Note: the PDK is modified. The flow below ran on IHP SG13G2 with a modified .lib file, in which the cells' delays, pin capacitances and power were randomly rescaled. The results are therefore not those of the original IHP SG13G2. The other PDK files (.lef, .gds, wire RC) are unchanged.

[src/rtl/uart_tx.sv]
// uart_tx: 8N1 UART transmitter with a 16x oversampling baud divider.
// Define UART_TX_PARITY_EN to append an even-parity bit after the data.
module uart_tx #(
    parameter int unsigned CLOCK     = 50_000_000,
    parameter int unsigned BAUD_RATE = 19200,
    parameter int unsigned N_BITS    = 8,
    parameter int unsigned SB_TICKS  = 16
) (
    input  logic              i_clock,
    input  logic              i_reset,
    input  logic              i_tx_start,
    input  logic [N_BITS-1:0] i_tx_data,
    output logic              o_tx,
    output logic              o_tx_done_tick,
    output logic              o_busy
);

    localparam int unsigned DIV  = (CLOCK + BAUD_RATE * 8) / (BAUD_RATE * 16);
    localparam int unsigned DW   = (DIV > 1) ? $clog2(DIV) : 1;
    localparam int unsigned SMAX = (SB_TICKS > 16) ? SB_TICKS : 16;
    localparam int unsigned SW   = $clog2(SMAX);
    localparam int unsigned NW   = (N_BITS > 1) ? $clog2(N_BITS) : 1;

`ifdef UART_TX_PARITY_EN
    typedef enum logic [2:0] {IDLE, START, DATA, PARITY, STOP} state_t;
`else
    typedef enum logic [1:0] {IDLE, START, DATA, STOP} state_t;
`endif

    state_t            state;
    logic [DW-1:0]     div_cnt;
    logic [SW-1:0]     s_cnt;
    logic [NW-1:0]     n_cnt;
    logic [N_BITS-1:0] shreg;
`ifdef UART_TX_PARITY_EN
    logic              par;
`endif

    logic tick;
    logic last_stop;
    logic accept;

    // Oversample tick, final stop cycle and frame acceptance.
    always_comb begin
        tick      = (div_cnt == DW'(DIV - 1));
        last_stop = (state == STOP) && tick && (s_cnt == SW'(SB_TICKS - 1));
        accept    = i_tx_start && ((state == IDLE) || last_stop);
    end

    // The done tick is decoded from registered state only.
    assign o_tx_done_tick = last_stop;

    // Frame sequencer, baud divider and serial output register.
    always_ff @(posedge i_clock) begin
        if (i_reset) begin
            state   <= IDLE;
            div_cnt <= '0;
            s_cnt   <= '0;
            n_cnt   <= '0;
            shreg   <= '0;
            o_tx    <= 1'b1;
            o_busy  <= 1'b0;
`ifdef UART_TX_PARITY_EN
            par     <= 1'b0;
`endif
        end else begin
            if (state == IDLE || tick) begin
                div_cnt <= '0;
            end else begin
                div_cnt <= div_cnt + DW'(1);
            end
            if (accept) begin
                state  <= START;
                shreg  <= i_tx_data;
                s_cnt  <= '0;
                n_cnt  <= '0;
                o_tx   <= 1'b0;
                o_busy <= 1'b1;
`ifdef UART_TX_PARITY_EN
                par    <= ^i_tx_data;
`endif
            end else begin
                unique case (state)
                    IDLE: begin
                        o_tx   <= 1'b1;
                        o_busy <= 1'b0;
                    end
                    START: begin
                        if (tick) begin
                            if (s_cnt == SW'(15)) begin
                                s_cnt <= '0;
                                state <= DATA;
                                o_tx  <= shreg[0];
                            end else begin
                                s_cnt <= s_cnt + SW'(1);
                            end
                        end
                    end
                    DATA: begin
                        if (tick) begin
                            if (s_cnt == SW'(15)) begin
                                s_cnt <= '0;
                                if (n_cnt == NW'(N_BITS - 1)) begin
`ifdef UART_TX_PARITY_EN
                                    state <= PARITY;
                                    o_tx  <= par;
`else
                                    state <= STOP;
                                    o_tx  <= 1'b1;
`endif
                                end else begin
                                    n_cnt <= n_cnt + NW'(1);
                                    shreg <= shreg >> 1;
                                    o_tx  <= shreg[1];
                                end
                            end else begin
                                s_cnt <= s_cnt + SW'(1);
                            end
                        end
                    end
`ifdef UART_TX_PARITY_EN
                    PARITY: begin
                        if (tick) begin
                            if (s_cnt == SW'(15)) begin
                                s_cnt <= '0;
                                state <= STOP;
                                o_tx  <= 1'b1;
                            end else begin
                                s_cnt <= s_cnt + SW'(1);
                            end
                        end
                    end
`endif
                    STOP: begin
                        if (tick) begin
                            if (s_cnt == SW'(SB_TICKS - 1)) begin
                                s_cnt  <= '0;
                                state  <= IDLE;
                                o_tx   <= 1'b1;
                                o_busy <= 1'b0;
                            end else begin
                                s_cnt <= s_cnt + SW'(1);
                            end
                        end
                    end
                    default: begin
                        state <= IDLE;
                    end
                endcase
            end
        end
    end

endmodule

[config.mk]
export PLATFORM = ihp-sg13g2
export DESIGN_NAME = uart_tx
export DESIGN_NICKNAME = d
export VERILOG_FILES = /design/src/rtl/uart_tx.sv
export SDC_FILE = /design/constraint.sdc
export NUM_CORES = 1
export LEC_CHECK = 0
export ABC_AREA = 1
export BUFFER_PORTS_ARGS = -buffer_cell sg13g2_buf_4
export CAP_MARGIN = 20
export CORE_AREA = 18 18 91 94
export DETAILED_ROUTE_END_ITERATION = 7
export DIE_AREA = 0 0 109 112
export LIB_FILES = /design/modified/sg13g2_stdcell_typ_1p20V_25C.lib
export PLACE_DENSITY = 0.74
export SKIP_LAST_GASP = 1
export SYNTH_ARGS = -nofsm -noshare
export SYNTH_HDL_FRONTEND = slang
export SYNTH_SLANG_ARGS = --single-unit
[constraint.sdc]
create_clock -name i_clock -period 1.7 [get_ports i_clock]
set_clock_uncertainty 0.05 [all_clocks]
set_input_delay 0.17 -clock i_clock [delete_from_list [all_inputs] [get_ports i_clock]]
set_output_delay 0.17 -clock i_clock [all_outputs]
set_load 0.02 [all_outputs]
[ihp-sg13g2_excerpts/config.mk]
# From ihp-sg13g2/config.mk (excerpt)
# The design's config.mk overrides what is set with ?=.
export DONT_USE_CELLS += \
sg13g2_lgcp_1 \
sg13g2_sighold \
sg13g2_slgcp_1 \
sg13g2_dfrbp_2
export MIN_ROUTING_LAYER    ?= Metal2
export MAX_ROUTING_LAYER    ?= Metal5
[ihp-sg13g2_excerpts/tech.lef]
# From ihp-sg13g2/lef/sg13g2_tech.lef (excerpt)
LAYER Metal1
  TYPE ROUTING ;
  DIRECTION HORIZONTAL ;
  PITCH 0.42 ;
  WIDTH 0.16 ;
END Metal1
LAYER Metal2
  TYPE ROUTING ;
  DIRECTION VERTICAL ;
  PITCH 0.48 ;
  WIDTH 0.20 ;
END Metal2
LAYER Metal3
  TYPE ROUTING ;
  DIRECTION HORIZONTAL ;
  PITCH 0.42 ;
  WIDTH 0.20 ;
END Metal3
LAYER Metal4
  TYPE ROUTING ;
  DIRECTION VERTICAL ;
  PITCH 0.48 ;
  WIDTH 0.20 ;
END Metal4
LAYER Metal5
  TYPE ROUTING ;
  DIRECTION HORIZONTAL ;
  PITCH 0.42 ;
  WIDTH 0.20 ;
END Metal5
# From ihp-sg13g2/lef/sg13g2_stdcell.lef (excerpt)
SITE CoreSite
  CLASS CORE ;
  SIZE 0.48 BY 3.78 ;
END CoreSite
[ihp-sg13g2_excerpts/setRC.tcl]
# From ihp-sg13g2/setRC.tcl (excerpt)
# kohm/um and pF/um, for estimates until the routed wires are extracted.
set_layer_rc -layer Metal2 -resistance 2.53519E-03 -capacitance 1.69121E-04
set_layer_rc -layer Metal3 -resistance 1.54329E-03 -capacitance 1.82832E-04
set_layer_rc -layer Metal4 -resistance 6.31424E-04 -capacitance 1.66454E-04
set_layer_rc -layer Metal5 -resistance 6.84051E-04 -capacitance 8.57431E-05
set_wire_rc -signal -resistance 2.07259E-03 -capacitance 1.73072E-04
set_wire_rc -clock -resistance 2.48603E-03 -capacitance 1.44812E-04
[ihp-sg13g2_excerpts/modified/cells.lib]
/* Modified .lib (not the original IHP SG13G2 values) */
/* An excerpt, not the whole library; the values are the modified ones that the flow read. Cells:
   for some kinds of gate, the type with the most instances after synthesis of run 1. Some cells of
   the worst setup path after layout of run 1 are included. Delay tables are given for some arcs of
   that path, cut to the rows and columns near its slews and loads. Further tables are examples,
   with their first few index points only. Everything else is left out. */
/* /design/modified/sg13g2_stdcell_typ_1p20V_25C.lib (modified) */
library (sg13g2_stdcell_typ_1p20V_25C) {
  delay_model : table_lookup;
  capacitive_load_unit (1,pf);
  leakage_power_unit : "1pW";
  time_unit : "1ns";
  voltage_unit : "1V";
  input_threshold_pct_fall : 50;
  input_threshold_pct_rise : 50;
  nom_voltage : 1.2;
  output_threshold_pct_fall : 50;
  output_threshold_pct_rise : 50;
  slew_lower_threshold_pct_fall : 20;
  slew_lower_threshold_pct_rise : 20;
  slew_upper_threshold_pct_fall : 80;
  slew_upper_threshold_pct_rise : 80;
  power_lut_template (POWER_7x7ds1) {
    variable_1 : input_transition_time;
    variable_2 : total_output_net_capacitance;
  }
  lu_table_template (TIMING_DELAY_7x7ds1) {
    variable_1 : input_net_transition;
    variable_2 : total_output_net_capacitance;
  }
  power_lut_template (passive_POWER_7x1ds1) {
    variable_1 : input_transition_time;
  }
  cell (sg13g2_a21oi_1) {
    area : 9.072;
    cell_leakage_power : 109.898;
    pin (Y) {
      direction : "output";
      function : "!((A1*A2)+B1)";
      max_capacitance : 0.3;
      timing () {
        related_pin : "A1";
        timing_sense : negative_unate;
        timing_type : combinational;
        cell_rise (TIMING_DELAY_7x7ds1) {
          index_1 ("0.0186, 0.0966");
          index_2 ("0.001, 0.0234");
          values ( \
            "0.0483175, 0.184064", \
            "0.0748272, 0.217497" \
          );
        }
      }
    }
    pin (A1) {
      direction : "input";
      capacitance : 0.00259197;
    }
    pin (A2) {
      direction : "input";
      capacitance : 0.00262256;
    }
    pin (B1) {
      direction : "input";
      capacitance : 0.00247533;
    }
  }
  cell (sg13g2_and2_1) {
    area : 9.072;
    cell_leakage_power : 127.977;
    pin (X) {
      direction : "output";
      function : "(A*B)";
      max_capacitance : 0.3;
      timing () {
        related_pin : "A";
        timing_sense : positive_unate;
        timing_type : combinational;
        cell_rise (TIMING_DELAY_7x7ds1) {
          index_1 ("0.0186, 0.0966, 0.174");
          index_2 ("0.001, 0.0234");
          values ( \
            "0.0444193, 0.0905049", \
            "0.0659864, 0.112724", \
            "0.0801394, 0.127431" \
          );
        }
      }
    }
    pin (A) {
      direction : "input";
      capacitance : 0.00177979;
    }
    pin (B) {
      direction : "input";
      capacitance : 0.00177528;
    }
  }
  cell (sg13g2_buf_1) {
    area : 7.2576;
    pin (X) {
      direction : "output";
      function : "A";
      max_capacitance : 0.3;
      timing () {
        related_pin : "A";
        timing_sense : positive_unate;
        timing_type : combinational;
        cell_rise (TIMING_DELAY_7x7ds1) {
          index_1 ("0.0966, 0.174");
          index_2 ("0.0234, 0.039");
          values ( \
            "0.101475, 0.131155", \
            "0.11613, 0.145753" \
          );
        }
      }
    }
    pin (A) {
      direction : "input";
      capacitance : 0.00201442;
    }
  }
  cell (sg13g2_buf_2) {
    area : 9.072;
    cell_leakage_power : 161.575;
    pin (X) {
      direction : "output";
      function : "A";
      max_capacitance : 0.6;
    }
    pin (A) {
      direction : "input";
      capacitance : 0.00233114;
    }
  }
  cell (sg13g2_dfrbpq_1) {
    area : 48.9888;
    cell_leakage_power : 786.195;
    pin (Q) {
      direction : "output";
      function : "IQ";
      max_capacitance : 0.3;
      timing () {
        related_pin : "CLK";
        timing_sense : non_unate;
        timing_type : rising_edge;
        cell_rise (TIMING_DELAY_7x7ds1) {
          index_1 ("0.0186, 0.0966");
          index_2 ("0.001, 0.0234");
          values ( \
            "0.137555, 0.194969", \
            "0.170617, 0.228538" \
          );
        }
      }
    }
    pin (CLK) {
      direction : "input";
      capacitance : 0.00218805;
      internal_power () {
        rise_power (passive_POWER_7x1ds1) {
          index_1 ("0.0186, 0.0966");
          values ( \
            "0.0127038, 0.0122596" \
          );
        }
      }
    }
    pin (D) {
      direction : "input";
      capacitance : 0.0011215;
    }
    pin (RESET_B) {
      direction : "input";
      capacitance : 0.00401846;
    }
    ff (IQ,IQN) {
      clear : "RESET_B'";
      clocked_on : "CLK";
      next_state : "D";
    }
  }
  cell (sg13g2_inv_1) {
    area : 5.4432;
    cell_leakage_power : 80.6441;
    pin (Y) {
      direction : "output";
      function : "!(A)";
      max_capacitance : 0.3;
      internal_power () {
        related_pin : "A";
        rise_power (POWER_7x7ds1) {
          index_1 ("0.0186, 0.0966, 0.174");
          index_2 ("0.001, 0.0234, 0.039");
          values ( \
            "0.00132098, 0.0016987, 0.00169351", \
            "0.00132059, 0.00148844, 0.00155513", \
            "0.00148022, 0.00143998, 0.00148027" \
          );
        }
      }
    }
    pin (A) {
      direction : "input";
      capacitance : 0.00215059;
    }
  }
  cell (sg13g2_inv_4) {
    area : 10.8864;
    pin (Y) {
      direction : "output";
      function : "!(A)";
      max_capacitance : 1.2;
      timing () {
        related_pin : "A";
        timing_sense : negative_unate;
        timing_type : combinational;
        cell_fall (TIMING_DELAY_7x7ds1) {
          index_1 ("0.0186, 0.0966");
          index_2 ("0.001, 0.0936, 0.156");
          values ( \
            "0.016102, 0.0713932, 0.105874", \
            "0.0316605, 0.1165, 0.15401" \
          );
        }
      }
    }
    pin (A) {
      direction : "input";
      capacitance : 0.00841583;
    }
  }
  cell (sg13g2_nand2_1) {
    area : 7.2576;
    cell_leakage_power : 86.1203;
    pin (Y) {
      direction : "output";
      function : "!(A*B)";
      max_capacitance : 0.3;
    }
    pin (A) {
      direction : "input";
      capacitance : 0.00225103;
    }
    pin (B) {
      direction : "input";
      capacitance : 0.00232293;
    }
  }
  cell (sg13g2_nand2_2) {
    area : 10.8864;
    pin (Y) {
      direction : "output";
      function : "!(A*B)";
      max_capacitance : 0.6;
      timing () {
        related_pin : "A";
        timing_sense : negative_unate;
        timing_type : combinational;
        cell_fall (TIMING_DELAY_7x7ds1) {
          index_1 ("0.0186, 0.0966");
          index_2 ("0.001, 0.0468, 0.078");
          values ( \
            "0.0219296, 0.101505, 0.154038", \
            "0.0384447, 0.134209, 0.187381" \
          );
        }
      }
    }
    pin (A) {
      direction : "input";
      capacitance : 0.00436146;
    }
    pin (B) {
      direction : "input";
      capacitance : 0.00445624;
    }
  }
  cell (sg13g2_nor2_1) {
    area : 7.2576;
    cell_leakage_power : 117.751;
    pin (Y) {
      direction : "output";
      function : "!(A+B)";
      max_capacitance : 0.3;
      timing () {
        related_pin : "B";
        timing_sense : negative_unate;
        timing_type : combinational;
        cell_rise (TIMING_DELAY_7x7ds1) {
          index_1 ("0.0186, 0.0966");
          index_2 ("0.001, 0.0234, 0.039");
          values ( \
            "0.025165, 0.119198, 0.183164", \
            "0.041406, 0.144263, 0.208301" \
          );
        }
      }
      internal_power () {
        related_pin : "B";
        rise_power (POWER_7x7ds1) {
          index_1 ("0.0186, 0.0966");
          index_2 ("0.001, 0.0234, 0.039");
          values ( \
            "0.00231879, 0.0027525, 0.0027551", \
            "0.0022322, 0.00248956, 0.00252643" \
          );
        }
      }
    }
    pin (A) {
      direction : "input";
      capacitance : 0.00206766;
    }
    pin (B) {
      direction : "input";
      capacitance : 0.00198496;
    }
  }
  cell (sg13g2_nor3_2) {
    area : 16.3296;
    pin (Y) {
      direction : "output";
      function : "!(A+B+C)";
      max_capacitance : 0.6;
      timing () {
        related_pin : "B";
        timing_sense : negative_unate;
        timing_type : combinational;
        cell_rise (TIMING_DELAY_7x7ds1) {
          index_1 ("0.0186, 0.0966");
          index_2 ("0.001, 0.0468");
          values ( \
            "0.0459352, 0.19127", \
            "0.063363, 0.211926" \
          );
        }
      }
      timing () {
        related_pin : "C";
        timing_sense : negative_unate;
        timing_type : combinational;
        cell_rise (TIMING_DELAY_7x7ds1) {
          index_1 ("0.0186, 0.0966");
          index_2 ("0.001, 0.0468");
          values ( \
            "0.0328715, 0.180003", \
            "0.0493645, 0.200816" \
          );
        }
      }
    }
    pin (A) {
      direction : "input";
      capacitance : 0.00391659;
    }
    pin (B) {
      direction : "input";
      capacitance : 0.00391122;
    }
    pin (C) {
      direction : "input";
      capacitance : 0.00378886;
    }
  }
  cell (sg13g2_tiehi) {
    area : 7.2576;
    cell_leakage_power : 85.9378;
    pin (L_HI) {
      direction : "output";
      function : "1";
    }
  }
}
Results with the modified .lib:
# Cells and area after synthesis of run 1, for the excerpt's cell types
# synth_cell_usage
cell_type,count,total_area_um2
nor2_1,44,319.3
dfrbpq_1,27,1322.7
inv_1,20,108.9
nand2_1,12,87.1
nor3_2,10,163.3
and2_1,6,54.4
nand2_2,4,43.5
a21oi_1,4,36.3
inv_4,2,21.8
buf_2,2,18.1
buf_1,1,7.3
tiehi,1,7.3
types not in the excerpt (8),66,615.0
total,199,2805.0

# Slew, load and delay along the final worst setup path of run 1
# With extracted wires. A load is pins plus wire; the timer also models wire resistance, so a delay can differ from the table's value at that load.
# layout_launch
path_kind,register to register
launch_clock_arrival_ns,0.1234
# layout_path_arcs
cell_type,arc,edges,input_wire_delay_ns,input_transition_ns,fanout,output_load_pF,arc_delay_ns
dfrbpq_1,CLK to Q,rise to rise,0.0000,0.0308,4,0.0175,0.1851
inv_4,A to Y,rise to fall,0.0001,0.0696,1,0.0042,0.0288
nor2_2,A to Y,fall to rise,0.0000,0.0180,1,0.0050,0.0362
nand2_2,A to Y,rise to fall,0.0000,0.0268,1,0.0044,0.0297
nor3_2,B to Y,fall to rise,0.0000,0.0215,4,0.0234,0.1176
nor2_2,B to Y,rise to fall,0.0002,0.1250,3,0.0136,0.0515
nor3_2,C to Y,fall to rise,0.0002,0.0344,6,0.0247,0.1127
buf_1,A to X,rise to rise,0.0005,0.1304,8,0.0256,0.1118
nor2_1,B to Y,rise to fall,0.0001,0.0753,1,0.0034,0.0318
nor2_1,B to Y,fall to rise,0.0000,0.0203,1,0.0045,0.0403
nor2_1,B to Y,rise to fall,0.0000,0.0392,1,0.0047,0.0265
nor2b_1,A to Y,fall to rise,0.0000,0.0227,1,0.0029,0.0340
# layout_capture
arrival_time_ns,0.9308
t_required_ns,1.6699
setup_slack_ns,0.7391

Results with the modified .lib:
==> summary.txt, run 1 <==
Layout
  • Non-filler cells, final: 247
  • Fill cells: 292
  • Share of post-route cells with drive strength above 1: 19.8%
  • Fin area: 3280 um2
  • Nets: 259
  • Area Growth Syn to Fin: 17.0%
  • Antenna diodes: 0

Yosys
  • Biggest area consumer among synthesized cells: dfrbpq_1
  • Mapped Cells: 199
  • Post-Syn Area: 2810 um2
  • Avg Inst Size Synth: 14.1 um2
  • Synth warn: 1
  • Post-synth top area share: 47.2%
  • Cell with the most instances after synthesis: nor2_1
  • Synth cell types: 20
  • Flops & latches, synth: 27
  • Leading post-synthesis cells by cell area: dfrbpq_1, nor2_1, nor3_1
  • Post-synth top cells: nor2_1, nor3_1, dfrbpq_1
  • Sequential fraction of the synthesis area: 47.2%
  • Primary FF master, synth: dfrbpq_1

Place
  • Port-buffer cells: 13
  • Cell count after placement: 241
  • Placed cell area: 3200 um2
  • Post-DP HPWL: 3.19 mm
  • RD Place Congestion: 0.474
  • Pre-CTS setup slack: 0.759 ns

Critical path
  • CP required: 1.67 ns
  • Worst Setup End Kind: flip-flop
  • WP data arrival: 0.93 ns
  • Critical Path Fanout Max: 8
  • R2r setup slk: 0.74 ns
  • Worst setup SP type: flip-flop
  • CP Class: reg -> reg
  • Reg2Reg Depth: 11
  • Reg-to-reg startpoint: div_cnt[5]$_SDFF_PP0_
  • Worst reg2reg endpoint: shreg[5]$_SDFFE_PP0P_

Pwr
  • Worst ir drop on vdd: 4.46 mV
  • Leakage Power: 187 nW
  • Pwr/cell area: 420 nW/um2

Global routing
  • GRT Total Usage: 4.91%
  • Global-route wire length before repair: 6.70 mm
  • Initial antenna violation count: 0
  • Gr ovfl total: 0
  • Largest net degree at the start of global routing: 9
  • Vias in the first global route: 1321

Timing
  • Final WS setup: 0.739 ns
  • Fmax: 1040 MHz
  • Final hold viol count: 0
  • Max-fanout violation count: 0
  • Fin crit share: 56.5%
  • Min Tclk post-route: 0.961 ns
  • Worst-margin pin slew: 0.192 ns
  • Max Slew Vio Count: 0
  • Final setup fails: 0
  • Slew headroom: 92.4%
  • Unrepaired setup endpoints after global routing: false
  • Setup TNS: 0 ns

Floorplanning
  • Row count: 19
  • Die Wd: 109 um
  • Core footprint: 5210 um2
  • Die Y: 112 um
  • Starting Density: 53.9%
  • Tapcells: 0
  • Die area: 12200 um2
  • Io pins: 14

Clocking
  • Post-CTS Resized: 0
  • Worst-Skew Late Latency: 0.12 ns
  • Post-CTS setup buffer count: 0
  • CTS root buf: buf_4
  • H-Tree Depth: 2
  • Clk sinks: 27
  • Max Root-Sink Buffers: 2
  • CTS Buf Count: 5
  • Clock-pin slew of the registers on the worst-case setup and hold paths: 0.03 ns
  • Clock tree from TritonCTS: done
  • # hold bufs at CTS: 0

Routing
  • Detailed Routing Iterations Pass 1: 4
  • Final wirelength: 4.00 mm
  • DR DRC count: 0
  • DR iter-0 viols: 69
  • Routed Antenna Nets: 0
  • Via/cell ratio: 5.06
  • Routed vias: 1250
  • Routed len/inst: 16.2 um

Hold path
  • Hold Crit Class: in -> reg
  • WHS Path Cells: 2
  • Hold Path End: shreg[7]$_SDFFE_PP0P_
  • Hold Crit Start: i_reset

Status
  • Status: finished, final reports clean

Job
  • Max-Cap Viols: 0
==> cell families (layout without fill, tap and decap cells) <==
logic type,count (synthesis),count (layout),synth area share [%]
flops,27,27,47.2
simple gates,136,136,44.0
other cells,1,27,0.259
compound gates,5,5,1.68
buf+inv,30,52,6.86
==> routing by layer <==
layer   routed length (um)  track usage [%]  vias up
Metal1                   -                -      714
Metal2                2110             11.8      524
Metal3                1860             8.32       12
Metal4                  33                0        0
Metal5                   0                0        -
==> cell usage in the layout (no fill, tap or decap), drive strengths merged <==
cell / n
nor2: 52
nor3: 40
dfrbpq: 27
tiehi: 27
inv: 27
buf: 25
nor2b: 17
nand2: 16
and2: 6
a21oi: 4
nand3: 3
nand2b: 1
a22oi: 1
nand3b: 1
==> layout make-up <==
type                            instances  area [um2]  area share (%)
Inverter                               27         167            5.09
Timing Repair Buffer                   19         232            7.08
Sequential cell                        27        1320            40.3
Multi-Input combinational cell        141        1280            39.1
Tie cell                               27         196            5.97
Clock buffer                            6        81.6            2.49
==> flip-flops by register name, indices dropped and copies added (netlist names) <==
register and flops:
s_cnt 4, shreg 8, o_tx 1, o_busy 1, div_cnt 8, n_cnt 3, state 2
==> critical path, cell delays in order (launching register included) <==
cell	delay (ns)
dfrbpq_1	0.19
inv_4	0.03
nor2_2	0.04
nand2_2	0.03
nor3_2	0.12
nor2_2	0.05
nor3_2	0.11
buf_1	0.11
nor2_1	0.03
nor2_1	0.04
nor2_1	0.03
nor2b_1	0.03
==> how the worst max path moves through the flow <==
stage / endpoint / slack, ns / startpoint
after CTS: shreg[5]$_SDFFE_PP0P_ / 0.74 / div_cnt[5]$_SDFF_PP0_
after floorplan: state[1]$_SDFFE_PP0P_ / 0.91 / div_cnt[5]$_SDFF_PP0_
final: shreg[5]$_SDFFE_PP0P_ / 0.74 / div_cnt[5]$_SDFF_PP0_
after detailed placement: shreg[5]$_SDFFE_PP0P_ / 0.76 / div_cnt[5]$_SDFF_PP0_
after global routing: shreg[4]$_SDFFE_PP0P_ / 0.63 / div_cnt[5]$_SDFF_PP0_
after global placement: shreg[5]$_SDFFE_PP0P_ / 0.77 / div_cnt[5]$_SDFF_PP0_
==> stage by stage <==
step | hold WS (ns) | utilization [%] | total power [W]
floorplan | 0.164 | - | 0.00115
global placement | 0.187 | 61.5 | 0.00119
detailed placement | 0.185 | 61.5 | 0.00119
CTS | 0.0844 | 63.1 | 0.00139
global route | 0.0796 | 63.1 | 0.00144
finish | 0.0909 | 63.1 | 0.00138
==> where the power goes <==
| part | internal, W | switching, W |
|---|---|---|
| Clock | 0.0000780 | 0.000116 |
| Combinational | 0.0000580 | 0.0000750 |
| Sequential | 0.00104 | 0.00000924 |
| Total | 0.00118 | 0.000200 |
Power figures use the tool's default switching activity.
==> run 2: changes to the inputs <==
clock period = 1 ns   (was 1.7 ns; I/O delays follow)
Results with the modified .lib:
==> summary.txt, run 2 (synthesis results as in run 1) <==
Status
  • Status: finished, final reports clean

Routing
  • Routed vias: 1236 (-1.1%)
  • DR iter-0 viols: 41 (-41%)
  • Routed Antenna Nets: 0 (unchanged)
  • WL Metal4: 39 um (+18%)
  • WL Metal3: 1.81 mm (-2.6%)
  • DR DRC count: 0 (unchanged)
  • Final wirelength: 4.00 mm (about the same)
  • Via/cell ratio: 4.94 (-2.3%)
  • Routed len/inst: 16.0 um (-1.3%)
  • Wire length on Metal2: 2.12 mm (+0.38%)
  • Detailed Routing Iterations Pass 1: 4 (unchanged)

Critical path
  • WP data arrival: 0.87 ns (-0.06 ns)
  • Worst Setup End Kind: flip-flop
  • CP bufs+invs: 1 (-1)
  • CP Cell Sequence: and2_1 -> nand2_2 -> nor3_2 -> nor2_2 -> nor3_2 -> buf_1 -> and2_1 -> nor2_1 -> nor2_1
  • Critical Path Fanout Max: 7 (-1)
  • Worst path max stage delay: 0.17 ns (-0.02 ns)
  • Worst reg2reg endpoint: shreg[7]$_SDFFE_PP0P_
  • CP top delay family: simple AND/OR/NAND/NOR gates
  • CP Class: reg -> reg
  • Worst setup SP type: flip-flop
  • R2r setup slk: 0.11 ns (-0.63 ns)
  • Crit. Startpoint: s_cnt[3]$_SDFFE_PP0P_
  • CP required: 0.98 ns (-0.69 ns)
  • Slowest library cell on the worst path: dfrbpq_1
  • Reg2Reg Depth: 9 (-2)
  • Reg-to-reg startpoint: s_cnt[3]$_SDFFE_PP0P_

Pwr
  • Leakage Power: 187 nW (-0.11%)
  • Pwr/cell area: 709 nW/um2 (+69%)
  • Clock network power share: 14.0% (about the same)
  • Combinational share of power: 9.7% (about the same)
  • Net switching power: 0.000339 W (+70%)
  • Worst ir drop on vdd: 16.2 mV (+260%)
  • Switch share: 14.5% (-0.046 points)
  • P_int: 0.00201 W (+70%)
  • Flop pwr share: 76.3% (about the same)

Clocking
  • Clock tree from TritonCTS: done
  • Clk sinks: 27 (unchanged)
  • Max Root-Sink Buffers: 2 (unchanged)
  • Worst-Skew Late Latency: 0.13 ns (about the same)
  • H-Tree Depth: 2 (unchanged)
  • CTS root buf: buf_4
  • CTS Buf Count: 5 (unchanged)
  • Clock-pin slew of the registers on the worst-case setup and hold paths: 0.03 ns (about the same)

Timing
  • Fin crit share: 89.1% (+33 points)
  • Min Tclk post-route: 0.891 ns (-0.0701 ns)
  • Unrepaired setup endpoints after global routing: false
  • Setup TNS: 0 ns (unchanged)
  • Final hold viol count: 0 (unchanged)
  • Hold Slack: 0.0213 ns (-0.0696 ns)
  • Final setup fails: 0 (unchanged)
  • Max-fanout violation count: 0 (unchanged)
  • Worst-margin pin slew: 0.190 ns (-0.00153 ns)
  • Slew headroom: 92.4% (about the same)
  • Fmax: 1120 MHz (+7.9%)
  • Max Slew Vio Count: 0 (unchanged)

Hold path
  • Hold Crit Start: i_reset
  • WHS Path Cells: 2 (unchanged)
  • Hold Crit Class: in -> reg
  • Hold Path End: shreg[7]$_SDFFE_PP0P_

Layout
  • Fin area: 3310 um2 (+0.72%)
  • Antenna diodes: 0 (unchanged)
  • Nets: 262 (+1.2%)
  • Fill cells: 281 (-3.8%)
  • Area Growth Syn to Fin: 17.9%
  • Leading cell type in the layout, fill and taps excluded: nor2_1
  • Commonest non-fill, non-tap cells in the layout: nor2_1, nor3_1, dfrbpq_1, tiehi, inv_1
  • Share of post-route cells with drive strength above 1: 20.0% (+0.16 points)
  • Largest regs: div_cnt (8), shreg (8), s_cnt (4)
  • Util after Layout: 63.5% (+0.45 points)

Global routing
  • Global-route wire length before repair: 6.74 mm (+0.54%)
  • Vias in the first global route: 1281 (-3.0%)
  • Largest net degree at the start of global routing: 9 (unchanged)
  • Gr ovfl total: 0 (unchanged)
  • GRT Total Usage: 4.95% (+0.042 points)
  • Initial antenna violation count: 0 (unchanged)

Floorplanning
  • Starting Density: 53.9% (unchanged)
  • Row count: 19 (unchanged)
  • Die Wd: 109 um (unchanged)
  • Tapcells: 0 (unchanged)
  • Die area: 12200 um2 (unchanged)
  • Die Y: 112 um (unchanged)
  • Core footprint: 5210 um2 (unchanged)
  • Io pins: 14 (unchanged)

Place
  • Placed cell area: 3200 um2 (unchanged)
  • RD Place Congestion: 0.472 (-0.38%)
  • Post-DP HPWL: 3.13 mm (-2.0%)
  • Port-buffer cells: 13 (unchanged)

Job
  • Max-Cap Viols: 0 (unchanged)
[run 2: cell count changes in the layout (fill, tap and decap cells not counted), sizes merged]
| cell | change |
|---|---|
| buf | +3 |
[run 2: area by class of cell]
type                            instances  area, um2  area share (%)
Clock buffer                            6       81.6            2.47
Sequential cell                        27       1320            40.0
Timing Repair Buffer                   22        256            7.74
Tie cell                               27        196            5.93
Inverter                               27        167            5.05
Multi-Input combinational cell        141       1280            38.8
[run 2: how the worst max path moves through the flow]
stage	endpoint	slack, ns	cells after the start
2_1_floorplan	state[1]$_SDFFE_PP0P_	0.21	9
3_3_place_gp	shreg[4]$_SDFFE_PP0P_	0.09	11
3_5_place_dp	shreg[2]$_SDFFE_PP0P_	0.07	11
4_1_cts	shreg[2]$_SDFFE_PP0P_	0.06	11
5_1_grt	shreg[4]$_SDFFE_PP0P_	0.009	10
6_report	shreg[7]$_SDFFE_PP0P_	0.11	9
[run 2: timing repair]
action	CTS	global route
hold buffers	0	0
setup buffers	0	3
gates resized for setup	0	1
setup endpoints to repair	0	8
[run 2: power by group through the flow]
stage | Clock [W] | Sequential, W | Combinational (W)
after floorplan | 0 | 0.00180 | 0.000154
after global placement | 0 | 0.00180 | 0.000220
after detailed placement | 0 | 0.00180 | 0.000221
after CTS | 0.000351 | 0.00179 | 0.000222
after global routing | 0.000385 | 0.00179 | 0.000262
final | 0.000329 | 0.00179 | 0.000227
[run 2: per-stage QoR]
stage,worst slack (ns),std cells,power (W)
4_1_cts,0.0594,247,0.00236
3_5_place_dp,0.0695,241,0.00202
2_1_floorplan,0.213,225,0.00196
6_report,0.109,250,0.00234
3_3_place_gp,0.0936,241,0.00202
5_1_grt,0.00894,250,0.00244
[run 2: per-layer routing]
layer	global-route usage, %	vias up	share of wire (%)
Metal1	-	719	-
Metal2	12.6	505	53
Metal3	7.91	10	45
Metal4	0	2	0.98
Metal5	0	-	0.78
==> run 3: changes to the inputs <==
CORE_AREA = 18 18 92 95   (was 18 18 91 94)
DIE_AREA = 0 0 110 113   (was 0 0 109 112)
PLACE_DENSITY = 0.79   (was 0.74)
clock period = 0.8 ns   (was 1 ns; I/O delays follow)
Results with the modified .lib:
==> summary.txt, run 3 (synthesis results as in run 1) <==
Clocking
  • Worst-Skew Late Latency: 0.12 ns (about the same)
  • Clock-pin slew of the registers on the worst-case setup and hold paths: 0.03 ns (about the same)
  • H-Tree Depth: 2 (unchanged)
  • Max Root-Sink Buffers: 2 (unchanged)
  • Clock tree from TritonCTS: done
  • CTS root buf: buf_4
  • CTS Buf Count: 5 (unchanged)
  • Clk sinks: 27 (unchanged)

Layout
  • Share of post-route cells with drive strength above 1: 37.4% (+17 points)
  • Fin area: 3780 um2 (+14%)
  • Reg area: 1340 um2 (+1.1%)
  • Antenna diodes: 0 (unchanged)
  • Largest regs: div_cnt (8), shreg (8), s_cnt (4)
  • Area Growth Syn to Fin: 34.7%
  • Nets: 298 (+14%)
  • Commonest non-fill, non-tap cells in the layout: buf_1, nor2_2, tiehi
  • Leading cell type in the layout, fill and taps excluded: buf_1
  • Fill cells: 288 (+2.5%)
  • Multi-input logic area: 1450 um2 (+13%)

Status
  • Failing checks: setup timing
  • Status: finished with violations

Floorplanning
  • Core footprint: 5550 um2 (+6.7%)
  • Die Y: 113 um (+0.89%)
  • Tapcells: 0 (unchanged)
  • Io pins: 14 (unchanged)
  • Die area: 12400 um2 (+1.8%)
  • Die Wd: 110 um (+0.92%)
  • Row count: 20 (+1)
  • Starting Density: 50.5% (-3.4 points)

Job
  • Max-Cap Viols: 0 (unchanged)

Critical path
  • CP bufs+invs: 4 (+3)
  • Worst reg2reg endpoint: state[0]$_SDFFE_PP0P_
  • Most used cell, CP: nor2_2
  • CP Class: reg -> reg
  • Reg-to-reg startpoint: div_cnt[5]$_SDFF_PP0_
  • Reg2Reg Depth: 12 (+3)
  • Worst path max stage delay: 0.17 ns (about the same)
  • Slowest library cell on the worst path: dfrbpq_2
  • R2r setup slk: -0.06 ns (-0.17 ns)
  • Critical Path Fanout Max: 2 (-5)
  • Worst Setup End Kind: flip-flop
  • CP Cell Sequence: inv_4 -> nor2_2 -> nand2_2 -> nor3_2 -> nor2_2 -> buf_1 -> buf_2 -> inv_2 -> nand3_1 -> nand2_1 -> nand2_1 -> nor2_2
  • CP required: 0.77 ns (-0.21 ns)
  • CP top delay family: simple AND/OR/NAND/NOR gates
  • WP data arrival: 0.84 ns (-0.03 ns)
  • Crit. Startpoint: div_cnt[5]$_SDFF_PP0_
  • Worst setup SP type: flip-flop
  • Number of cells on the critical path: 12 (+3)

Timing
  • Final setup fails: 20 (+20)
  • Worst-margin pin slew: 0.122 ns (-0.0675 ns)
  • Min Tclk post-route: 0.864 ns (-0.0271 ns)
  • Slew headroom: 95.1% (+2.7 points)
  • Unrepaired setup endpoints after global routing: true
  • Max Slew Vio Count: 0 (unchanged)
  • Final WS setup: -0.0638 ns (-0.173 ns)
  • Fin crit share: 108% (+19 points)
  • Max-fanout violation count: 0 (unchanged)
  • Final hold viol count: 0 (unchanged)
  • Fmax: 1160 MHz (+3.1%)

Place
  • Post-DP HPWL: 3.58 mm (+14%)
  • RD Place Congestion: 0.471 (-0.21%)
  • Port-buffer cells: 13 (unchanged)
  • Placed cell area: 3390 um2 (+6.0%)

Routing
  • Final wirelength: 5.18 mm (+29%)
  • Routed vias: 1462 (+18%)
  • DR DRC count: 0 (unchanged)
  • Routed Antenna Nets: 0 (unchanged)
  • Routed len/inst: 18.1 um (+13%)
  • DR iter-0 viols: 48 (+17%)
  • WL Metal3: 2.05 mm (+13%)
  • Detailed Routing Iterations Pass 1: 4 (unchanged)
  • WL Metal4: 238 um (+510%)
  • Via/cell ratio: 5.11 (+3.4%)
  • Wire length on Metal2: 2.89 mm (+36%)

Hold path
  • Hold Crit Class: in -> reg
  • WHS Path Cells: 4 (+2)
  • Hold Path End: shreg[7]$_SDFFE_PP0P_
  • Hold Crit Start: i_tx_data[7]

Pwr
  • Worst ir drop on vdd: 5.86 mV (-64%)
  • Leakage Power: 181 nW (-3.2%)
  • Pwr/cell area: 805 nW/um2 (+14%)
  • Total power: 0.00304 W (+30%)

Global routing
  • Global-route wire length before repair: 8.06 mm (+20%)
  • GRT Total Usage: 5.90% (+0.95 points)
  • Vias in the first global route: 1416 (+11%)
  • Largest net degree at the start of global routing: 9 (unchanged)
  • Gr ovfl total: 0 (unchanged)
  • Initial antenna violation count: 0 (unchanged)
run 3: cell types whose count changed in the layout (fill, tap and decap cells not counted), sizes merged:
cell and delta:
dlygate4sd3 +1, buf +35
run 3: final cells by class:
type / count / area share (%)
multi-input combinational: 141 / 38.4
inverter: 27 / 4.51
timing repair buffer: 58 / 14.3
clock buffer: 6 / 2.16
tie: 27 / 5.19
sequential: 27 / 35.4
run 3: per-layer routing:
layer / part of all wire, % / track usage [%]
Metal5: 0 / 0
Metal4: 4.6 / 0
Metal3: 40 / 8.17
Metal2: 56 / 16.8
run 3: how the worst max path moves through the flow:
stage | end | slack, ns
finish | state[0]$_SDFFE_PP0P_ | -0.06
global route | state[0]$_SDFFE_PP0P_ | -0.15
CTS | shreg[1]$_SDFFE_PP0P_ | -0.04
detailed placement | shreg[6]$_SDFFE_PP0P_ | -0.04
global placement | shreg[7]$_SDFFE_PP0P_ | -0.02
floorplan | state[1]$_SDFFE_PP0P_ | 0.01
run 3: metrics by stage:
step                      std cells  hold slack [ns]  setup slack, ns  utilization, %  TNS (ns)
after global placement          267            0.129          -0.0190            61.1   -0.0825
after detailed placement        267            0.130          -0.0441            61.1    -0.301
after global routing            286           0.0672           -0.152            68.0     -2.01
after floorplan                 225           0.0742           0.0131               -         0
after CTS                       277           0.0612          -0.0400            63.9    -0.391
final                           286           0.0731          -0.0638            68.0    -0.545
run 3: worst reg2reg max path, stage by stage (launching register included):
cell and delay [ns]:
dfrbpq_2 0.17, inv_4 0.02, nor2_2 0.04, nand2_2 0.03
nor3_2 0.07, nor2_2 0.03, buf_1 0.04, buf_2 0.05
inv_2 0.03, nand3_1 0.09, nand2_1 0.05, nand2_1 0.04
nor2_2 0.03
run 3: what timing repair did:
item | CTS | global route
cloned | 0 | 0
setup buffers | 5 | 9
hold buffers | 1 | 0
pin swaps | 6 | 18
resized for setup | 13 | 44
setup endpoints to repair | 20 | 23
hold endpoints to repair | 2 | 0
run 3: report_power, final:
| group | switching [W] | internal [W] |
|---|---|---|
| clock network | 0.000243 | 0.000166 |
| registers | 0.0000206 | 0.00222 |
| logic | 0.000216 | 0.000179 |
